--- config.mk ---
export PLATFORM = ihp-sg13g2
export DESIGN_NAME = psk_mod_mpsk
export DESIGN_NICKNAME = d
export VERILOG_FILES = /design/src/rtl/psk_mod_mpsk.sv
export SDC_FILE = /design/constraint.sdc
export NUM_CORES = 1
export LEC_CHECK = 0
export BUFFER_PORTS_ARGS = -buffer_cell sg13g2_buf_2
export CAP_MARGIN = 10
export CORE_MARGIN = 20
export CORE_UTILIZATION = 50
export CTS_BUF_LIST = sg13g2_buf_8
export DETAILED_ROUTE_END_ITERATION = 16
export GPL_ROUTABILITY_DRIVEN = 0
export HOLD_SLACK_MARGIN = 0.06
export MAX_ROUTING_LAYER = Metal4
export PLACE_DENSITY = 0.77
export SLEW_MARGIN = 20
export SYNTH_ARGS = -nofsm -noshare
export SYNTH_HDL_FRONTEND = slang
export SYNTH_SLANG_ARGS = --single-unit
export TNS_END_PERCENT = 100
--- constraint.sdc ---
create_clock -name clk_16M384 -period 1.3 [get_ports clk_16M384]
set_clock_uncertainty 0.15 [all_clocks]
set_input_delay 0.26 -clock clk_16M384 [delete_from_list [all_inputs] [get_ports clk_16M384]]
set_output_delay 0.26 -clock clk_16M384 [all_outputs]
set_load 0.01 [all_outputs]
--- src/rtl/psk_mod_mpsk.sv ---
// M-PSK modulator (BPSK/QPSK/8PSK per symbol): rotates the (cos,sin) carrier by the Gray-mapped phase.
// Define PSK_MOD_MPSK_8PSK_EN to build 8PSK (mode 2) and the 45-degree multiplier path.
module psk_mod_mpsk #(
    parameter int WIDTH    = 12,
    parameter int BYTES    = 1,
    parameter int SPS_LOG2 = 4
) (
    input  logic                    clk_16M384,
    input  logic                    rst_16M384,
    input  logic [BYTES*8-1:0]      data_tdata,
    input  logic                    data_tvalid,
    output logic                    data_tready,
    input  logic                    data_tlast,
    input  logic [1:0]              data_tuser,
    input  logic signed [WIDTH-1:0] carrier_I,
    input  logic signed [WIDTH-1:0] carrier_Q,
    input  logic [SPS_LOG2-1:0]     DELAY_CNT,
    output logic signed [WIDTH-1:0] out_I,
    output logic signed [WIDTH-1:0] out_Q,
    output logic                    out_vld,
    output logic                    out_last,
    output logic                    out_sym_start,
    output logic [1:0]              out_mode,
    output logic [2:0]              out_bits,
    output logic                    out_err,
    output logic                    out_clk_sym
);
    localparam int SW = WIDTH + 1;

    typedef enum logic [1:0] {
        MODE_BPSK = 2'd0,
        MODE_QPSK = 2'd1,
        MODE_8PSK = 2'd2,
        MODE_RSVD = 2'd3
    } mode_t;

    localparam logic signed [WIDTH-1:0] S_MAX = {1'b0, {(WIDTH-1){1'b1}}};
    localparam logic signed [WIDTH-1:0] S_MIN = {1'b1, {(WIDTH-1){1'b0}}};

    function automatic logic signed [WIDTH-1:0] neg_sat(input logic signed [WIDTH-1:0] x);
        return (x == S_MIN) ? S_MAX : -x;
    endfunction

    logic [SPS_LOG2-1:0] cnt;
    logic                strobe;
    logic                xfer;

    assign strobe      = (cnt == DELAY_CNT);
    assign data_tready = strobe & ~rst_16M384;
    assign xfer        = data_tvalid & data_tready;
    assign out_clk_sym = cnt[SPS_LOG2-1];

    // Symbol decode: mapped phase index k in 45-degree steps, masked raw bits, error flag.
    mode_t      dec_mode;
    logic [2:0] dec_k;
    logic [2:0] dec_bits;
    logic       dec_err;
    logic [2:0] d;

    assign d        = data_tdata[2:0];
    assign dec_mode = mode_t'(data_tuser);

    // NOTE: every always_comb output gets a default first so no path can infer a latch.
    always_comb begin
        dec_k    = 3'd0;
        dec_bits = 3'd0;
        dec_err  = 1'b0;
        case (dec_mode)
            MODE_BPSK: begin
                dec_bits = {2'b00, d[0]};
                dec_k    = d[0] ? 3'd0 : 3'd4;
            end
            MODE_QPSK: begin
                dec_bits = {1'b0, d[1:0]};
                dec_k    = {d[1], d[1] ^ d[0], 1'b0};
            end
            MODE_8PSK: begin
                dec_bits = d;
`ifdef PSK_MOD_MPSK_8PSK_EN
                dec_k    = {d[2], d[2] ^ d[1], d[2] ^ d[1] ^ d[0]};
`else
                dec_err  = 1'b1;
`endif
            end
            default: dec_err = 1'b1;
        endcase
    end

    logic       sym_vld, sym_last, sym_err, sym_new;
    logic [1:0] sym_mode;
    logic [2:0] sym_bits, sym_k;

    // NOTE: sequential state uses non-blocking assignments so every flop samples pre-edge values.
    always_ff @(posedge clk_16M384) begin
        if (rst_16M384) begin
            cnt      <= '0;
            sym_vld  <= 1'b0;
            sym_last <= 1'b0;
            sym_err  <= 1'b0;
            sym_new  <= 1'b0;
            sym_mode <= 2'd0;
            sym_bits <= 3'd0;
            sym_k    <= 3'd0;
        end else begin
            cnt     <= cnt + 1'b1;
            sym_new <= 1'b0;
            if (strobe) begin
                sym_vld  <= xfer;
                sym_new  <= xfer;
                sym_last <= xfer & data_tlast;
                sym_err  <= xfer & dec_err;
                sym_mode <= xfer ? data_tuser : 2'd0;
                sym_bits <= xfer ? dec_bits : 3'd0;
                sym_k    <= xfer ? dec_k : 3'd0;
            end
        end
    end

    // Stage 1: carrier capture, zeroing for idle/error symbols, 45-degree pre-sums.
    logic signed [SW-1:0] ci_x, cq_x, s1_a, s1_b;
    logic                 s1_zero;

    assign ci_x    = SW'(carrier_I);
    assign cq_x    = SW'(carrier_Q);
    assign s1_zero = ~sym_vld | sym_err;

    always_comb begin
        s1_a = ci_x;
        s1_b = cq_x;
`ifdef PSK_MOD_MPSK_8PSK_EN
        if (sym_k[0]) begin
            s1_a = ci_x - cq_x;
            s1_b = ci_x + cq_x;
        end
`endif
        if (s1_zero) begin
            s1_a = '0;
            s1_b = '0;
        end
    end

    logic signed [SW-1:0] p1_a, p1_b;
    logic [1:0]           p1_m, p1_mode;
    logic [2:0]           p1_bits;
    logic                 p1_odd, p1_vld, p1_last, p1_err, p1_start;

    always_ff @(posedge clk_16M384) begin
        if (rst_16M384) begin
            p1_a     <= '0;
            p1_b     <= '0;
            p1_m     <= 2'd0;
            p1_odd   <= 1'b0;
            p1_vld   <= 1'b0;
            p1_last  <= 1'b0;
            p1_err   <= 1'b0;
            p1_start <= 1'b0;
            p1_mode  <= 2'd0;
            p1_bits  <= 3'd0;
        end else begin
            p1_a     <= s1_a;
            p1_b     <= s1_b;
            p1_m     <= sym_k[2:1];
            p1_odd   <= sym_k[0];
            p1_vld   <= sym_vld;
            p1_last  <= sym_last;
            p1_err   <= sym_err;
            p1_start <= sym_new;
            p1_mode  <= sym_mode;
            p1_bits  <= sym_bits;
        end
    end

    // Stage 2: optional K=cos(45) scaling with round-half-up and saturation, then m*90 rotation.
    logic signed [WIDTH-1:0] i0, q0, rot_i, rot_q;

`ifdef PSK_MOD_MPSK_8PSK_EN
    localparam int PW = SW + 16;
    localparam logic signed [15:0]   K45   = 16'sd23170;
    localparam logic signed [PW-1:0] RND   = {{(SW+1){1'b0}}, 15'h4000};
    localparam logic signed [PW-1:0] P_MAX = {{17{1'b0}}, 1'b0, {(WIDTH-1){1'b1}}};
    localparam logic signed [PW-1:0] P_MIN = {{18{1'b1}}, {(WIDTH-1){1'b0}}};

    function automatic logic signed [WIDTH-1:0] scale45(input logic signed [SW-1:0] x);
        logic signed [PW-1:0] p;
        p = (PW'(x) * PW'(K45) + RND) >>> 15;
        if (p > P_MAX)      return S_MAX;
        else if (p < P_MIN) return S_MIN;
        else                return p[WIDTH-1:0];
    endfunction

    assign i0 = p1_odd ? scale45(p1_a) : p1_a[WIDTH-1:0];
    assign q0 = p1_odd ? scale45(p1_b) : p1_b[WIDTH-1:0];

    logic unused_sig;
    assign unused_sig = ^{data_tdata[BYTES*8-1:3]};
`else
    assign i0 = p1_a[WIDTH-1:0];
    assign q0 = p1_b[WIDTH-1:0];

    logic unused_sig;
    assign unused_sig = ^{data_tdata[BYTES*8-1:3], p1_a[WIDTH], p1_b[WIDTH], p1_odd};
`endif

    always_comb begin
        rot_i = i0;
        rot_q = q0;
        case (p1_m)
            2'd1: begin rot_i = neg_sat(q0); rot_q = i0;          end
            2'd2: begin rot_i = neg_sat(i0); rot_q = neg_sat(q0); end
            2'd3: begin rot_i = q0;          rot_q = neg_sat(i0); end
            default: ;
        endcase
    end

    always_ff @(posedge clk_16M384) begin
        if (rst_16M384) begin
            out_I         <= '0;
            out_Q         <= '0;
            out_vld       <= 1'b0;
            out_last      <= 1'b0;
            out_err       <= 1'b0;
            out_sym_start <= 1'b0;
            out_mode      <= 2'd0;
            out_bits      <= 3'd0;
        end else begin
            out_I         <= rot_i;
            out_Q         <= rot_q;
            out_vld       <= p1_vld;
            out_last      <= p1_last;
            out_err       <= p1_err;
            out_sym_start <= p1_start;
            out_mode      <= p1_mode;
            out_bits      <= p1_bits;
        end
    end
endmodule

==> reports/summary.txt, run 1 <==
Pwr Total = 5.277 mW
Most common cell on crit path = buf_2
Count leader, synth = dfrbpq_1
Dominant synthesized flop cell = dfrbpq_1
P&R area growth vs syn = 34.37%
Pin count of the biggest net entering global routing = 17
Post-Synthesis Cells = 468
Critical Path RT = 0.89 ns
I/O pin cnt = 77
Design area = 10190 um2
# diodes = 0
First-pass GRT wire length = 24090 um
Synth warn = 1
Clk sinks = 80
First-iteration detailed-routing DRC count = 193
FP Rows = 31
Initial core utilization = 52.65%
Slew Viols, Final = 0
DRC viols = 0
Slowest CP cell = dfrbpq_2
Synth top cells by count = dfrbpq_1, o21ai_1, nand2_1, and2_1, nor2_1
Vias per cell = 5.522
Setup repair after global routing missed its margin = yes
Yosys top cell area share = 51.70%
Global-route usage over all layers = 10.94%
PwrDens = 518.1 nW/um2
Vias in the first global route = 3848
Die area = 26610 um2
Tmin final = 1.357 ns
Critical path's largest stage delay = 0.19 ns
Final wirelength = 15540 um
Post-synthesis instance area = 7581 um2
Fin crit share = 104.4%
Setup slack after layout = -0.05696 ns
Share of layout cells above drive strength 1 = 20.42%
Worst setup SP type = flop
Root buf cell = buf_8
CORE AREA = 14400 um2
Setup-failing EPs final = 7
Num CTS Buffers = 17
Leak Pwr = 332.8 nW
R2R setup slack = -0.05 ns
WS Path Type = flop to primary output
Initial antenna violation count = 0
Post-synthesis register bit count = 80
Clock slew at reported path FFs = 0.03 ns
CP max FO = 2
GRT overflow = 0
Total Nets Final = 764
Placed Instance Area = 9048 um2
Die Ht = 163.1 um
DR pass1 iterations = 5
Fin. Hold Viols = 0
CP arrival = 0.95 ns
Syn Area/Cell = 16.20 um2
Setup crit end kind = primary output
Crit path cell chain = xor2_1 > nor4_2 > buf_2 > and2_1 > buf_2
H-tree Lvls = 4
Clock Latency Late Sink = 0.23 ns
Synth area leaders = dfrbpq_1, o21ai_1, and2_1, nand2_1, nand3_1
Tap Cells = 0
Worst Tran Pin Value = 0.2873 ns
Cell variety after synth = 34
ANT nets after route = 0
Port Buf Inserts = 71
Die width = 163.1 um
Drt wl/cell = 21.59 um
Vias = 3976
CTS tree = done
Pins over their fanout limit = 1
Clock Tree Buf Depth = 2
Hold Crit Class = input pin to flop
Outcome = complete, but fails checks
VDD IR max = 10.75 mV
Dpl hpwl = 11630 um
Max_cap viols = 0
Sequential element share of the synthesized area = 51.70%
Failing checks = max-fanout violations, negative setup slack
FMAX = 736.9 MHz
Rel. slew slack = 88.54%
Largest area contributor in the netlist = dfrbpq_1
## placed cells by master (no fill, tap or decap), types with 2 or more instances in the layout
| master | Yosys | routed |
|---|---|---|
| buf_2 | 12 | 89 |
| tiehi | 1 | 80 |
| buf_1 | 28 | 79 |
| dfrbpq_1 | 80 | 67 |
| o21ai_1 | 48 | 48 |
| nand2_1 | 38 | 37 |
| and2_1 | 32 | 32 |
| nor2_1 | 32 | 30 |
| nand3_1 | 29 | 29 |
| dlygate4sd3_1 | 0 | 26 |
| nor2b_1 | 26 | 25 |
| a21oi_1 | 26 | 22 |
| nand2b_1 | 22 | 21 |
| buf_8 | 2 | 20 |
| inv_1 | 13 | 13 |
| dfrbpq_2 | 0 | 13 |
| xor2_1 | 9 | 9 |
| nor3_1 | 12 | 9 |
| mux2_1 | 7 | 7 |
| a22oi_1 | 7 | 7 |
| nor4_2 | 2 | 6 |
| nand4_1 | 6 | 6 |
| a221oi_1 | 6 | 6 |
| or2_1 | 5 | 5 |
| a21oi_2 | 0 | 4 |
| nor2_2 | 1 | 3 |
| nor3_2 | 0 | 3 |
| xnor2_1 | 3 | 3 |
| mux2_2 | 3 | 3 |
| nor4_1 | 7 | 3 |
| or4_1 | 2 | 2 |
| or3_1 | 2 | 2 |
| and3_1 | 2 | 2 |
| buf_4 | 0 | 2 |
## flip-flops by register name (all words and copies together) (netlist names), 2 cells and up
name / cells
sym_k: 2
out_mode: 2
cnt: 4
out_I: 12
p1_m: 2
p1_bits: 3
sym_bits: 3
p1_a: 12
p1_b: 12
p1_mode: 2
out_Q: 12
out_bits: 3
## power breakdown
group,internal [mW],total (mW),switching (mW)
combinational,0.173,0.341,0.168
clock,0.950,1.55,0.603
sequential,3.37,3.38,0.00959
## final timing paths
path	from	endpoint	depth (start not counted)
worst max-delay path	cnt[1]$_SDFF_PP0_	data_tready	5
worst min register to register	p1_bits[0]$_SDFF_PP0_	out_bits[0]$_SDFF_PP0_	1
worst max register to register	p1_a[1]$_SDFF_PP0_	out_I[7]$_SDFF_PP0_	5
worst min-delay path	data_tdata[2]	sym_bits[2]$_SDFFE_PP0P_	3
## critical path: cells and delay by family, from the launching register on
kind,cells,cell delay (ns)
buf+inv,2,0.19
xor+xnor,1,0.11
simple gates,2,0.23
flops,1,0.19
## per-layer routing
| metal | vias up | track usage [%] | part of all wire (%) | wire length [um] |
|---|---|---|---|---|
| Metal4 | 0 | 0.08615 | 4.3 | 673 |
| Metal2 | 1755 | 20.88 | 53 | 8300 |
| Metal1 | 2064 | - | - | - |
| Metal5 | - | - | 0 | 0 |
| Metal3 | 157 | 11.64 | 42 | 6567 |
## kinds of logic after synthesis
| group | share of synthesized area [%] |
|---|---|
| and+or+nand+nor | 25.99 |
| buffers and inverters | 6.271 |
| xor gates and xnor gates | 2.298 |
| DFF | 51.70 |
| other | 0.09574 |
| muxes | 2.465 |
| AOI/OAI and AO/OA | 11.17 |
## repair_timing
item / in CTS / in global routing
hold buffers: 26 / 0
resized for setup: 11 / 32
setup buffers: 7 / 12
pin swaps: 13 / 33
endpoints found under the setup margin: 11 / 32
hold endpoints to repair: 26 / 0
## layout make-up
cell class / instances / area, um2
inverters: 13 / 70.76
multi-input cells: 331 / 3286
tie cells: 80 / 580.6
repair buffers: 199 / 1905
flip-flops and latches: 80 / 3943
clock buffers: 17 / 401.0
fillers: 668 / 4213
## stage by stage
stage | setup TNS [ns] | setup slack (ns) | hold WS [ns] | cells | utilization (%)
2_1_floorplan | -0.02147 | -0.01040 | 0.09636 | 547 | -
3_3_place_gp | -0.2420 | -0.05561 | 0.09811 | 659 | 62.84
3_5_place_dp | -0.5799 | -0.08890 | 0.1014 | 659 | 62.84
4_1_cts | -0.1269 | -0.08902 | 0.06570 | 709 | 69.24
5_1_grt | -1.282 | -0.1502 | 0.06521 | 720 | 70.74
6_report | -0.2635 | -0.05696 | 0.07375 | 720 | 70.74
No activity file was read; power rests on OpenSTA's default activity.
==> run 2: changes to the inputs <==
GPL_TIMING_DRIVEN = 0   (was default)
PLACE_DENSITY = 0.79   (was 0.77)
==> run 2 against run 1 <==
Net effect: the flow still finishes with violations (max-fanout violations, negative setup slack); wire length rose by 11%; non-clock buffer count down 6; global-route usage rose by 0.70 points; worst setup slack worse by 0.095 ns; first-iteration DRC count up 47%; sequential share of layout area is 0.70 points lower; critical path depth increased by 1; final cell count fell by 0.83%; critical endpoint unchanged; largest power group unchanged.
==> reports/summary.txt, run 2 (synthesized netlist as in run 1, its figures left out) <==
Outcome = complete, but fails checks
Failing checks = max-fanout violations, negative setup slack
Setup-failing EPs final = 16
Routed length on Metal4 = 1359 um
Worst setup SP type = flop
Die Ht = 163.1 um
Fin cells = 714
FMAX = 688.7 MHz
Share of layout cells above drive strength 1 = 24.79%
Drt wl/cell = 24.27 um
Critical Path RT = 0.89 ns
WS Path Type = flop to primary output
CTS tree = done
Setup crit end kind = primary output
I/O pin cnt = 77
Global-route usage over all layers = 11.64%
First-pass GRT wire length = 24920 um
Placed insts = 638
Port Buf Inserts = 69
Final setup TNS = -0.4024 ns
Hold Crit Class = input pin to flop
Final wirelength = 17330 um
Setup slack after layout = -0.1521 ns
DR top layer = Metal4
Hold path cells = 3
Vias = 4111
Die width = 163.1 um
DRT Metal2 WL = 8870 um
Clock Tree Buf Depth = 2
Vias per cell = 5.758
Commonest cells after routing, fill and taps aside = buf_2, tiehi, buf_1, dfrbpq_1, o21ai_1
Vias in the first global route = 3815
Worst r2r dst = out_Q[0]$_SDFF_PP0_
P&R area growth vs syn = 37.29%
CORE AREA = 14400 um2
Pin count of the biggest net entering global routing = 17
Fin. Hold Viols = 0
Clock Latency Late Sink = 0.23 ns
CP arrival = 1.04 ns
Slew Viols, Final = 0
Worst Tran Pin Value = 0.3332 ns
Worst Reg2Reg Path Length in Cells = 6
Worst hold start = data_tlast
Tmin final = 1.452 ns
Hold endpoint = sym_last$_SDFFE_PP0P_
ANT nets after route = 0
Leak Pwr = 326.6 nW
Rel. slew slack = 86.71%
Layout Utilization = 72.28%
Tap Cells = 0
Die area = 26610 um2
Metal3 WL post-DR = 7098 um
First-iteration detailed-routing DRC count = 284
PwrDens = 510.1 nW/um2
Total Nets Final = 758
DRC viols = 0
Commonest non-fill, non-tap cell in the layout = buf_2
Beginning of the worst register-to-register path = p1_a[1]$_SDFF_PP0_
Max_cap viols = 0
# fillers = 657
DR pass1 iterations = 5
Dpl hpwl = 12110 um
VDD IR max = 7.253 mV
Initial core utilization = 52.65%
H-tree Lvls = 4
# diodes = 0
Initial antenna violation count = 0
Fin crit share = 111.7%
FP Rows = 31
Hold_ws = 0.07414 ns
Clock slew at reported path FFs = 0.03 ns
GRT overflow = 0
Num CTS Buffers = 17
CP max FO = 3
Setup repair after global routing missed its margin = yes
Pins over their fanout limit = 1
R2R setup slack = -0.04 ns
Pwr Total = 5.308 mW
Clk sinks = 80
Root buf cell = buf_8
-- run 2: cell types whose count changed in the layout (fill, tap and decap cells not counted), sizes merged --
cell,delta
buf,-4
dlygate4sd3,-2
-- run 2: worst max path at each step --
stage / from / slack (ns) / cells after the start / end
global route: cnt[2]$_SDFF_PP0_ / -0.22 / 6 / data_tready
finish: cnt[0]$_SDFF_PP0_ / -0.15 / 6 / data_tready
detailed placement: DELAY_CNT[1] / -0.34 / 9 / sym_bits[1]$_SDFFE_PP0P_
floorplan: p1_a[1]$_SDFF_PP0_ / -0.01 / 8 / out_I[6]$_SDFF_PP0_
CTS: cnt[0]$_SDFF_PP0_ / -0.23 / 7 / data_tready
global placement: DELAY_CNT[2] / -0.25 / 7 / data_tready
-- run 2: timing repair --
item | CTS | global route
hold endpoints to repair | 24 | 0
setup endpoints to repair | 46 | 54
setup buffers | 17 | 35
pin swaps | 23 | 43
hold buffers | 24 | 0
resized for setup | 70 | 33
-- run 2: critical path, cell delays in order, from the launching register on --
cell      delay, ns
dfrbpq_2       0.19
xor2_1         0.10
nor4_2         0.15
buf_2          0.13
buf_8          0.08
and2_1         0.08
buf_2          0.09
-- run 2: area by class of cell --
class	instances	area, um2	area share [%]
Sequential cell	80	3955	38.01
Tie cell	80	580.6	5.579
Inverter	13	72.58	0.6973
Clock buffer	17	401.0	3.853
Multi-Input combinational cell	331	3333	32.03
Timing Repair Buffer	165	1798	17.28
Buffer	28	266.7	2.563
-- run 2: through the flow --
stage / setup slack [ns] / area, um2
CTS: -0.2257 / 10000
floorplan: -0.01040 / 8167
global placement: -0.2498 / 8793
finish: -0.1521 / 10410
global route: -0.2231 / 10410
detailed placement: -0.3439 / 8952
-- run 2: report_power, final --
group / switching (mW) / internal (mW)
sequential: 0.0125 / 3.38
combinational: 0.172 / 0.182
clock: 0.617 / 0.950
total: 0.801 / 4.51
-- run 2: routing by layer --
metal | global-route usage (%) | vias up
Metal5 | - | -
Metal4 | 0.2757 | 0
Metal3 | 12.60 | 251
Metal2 | 21.74 | 1810
Metal1 | - | 2050
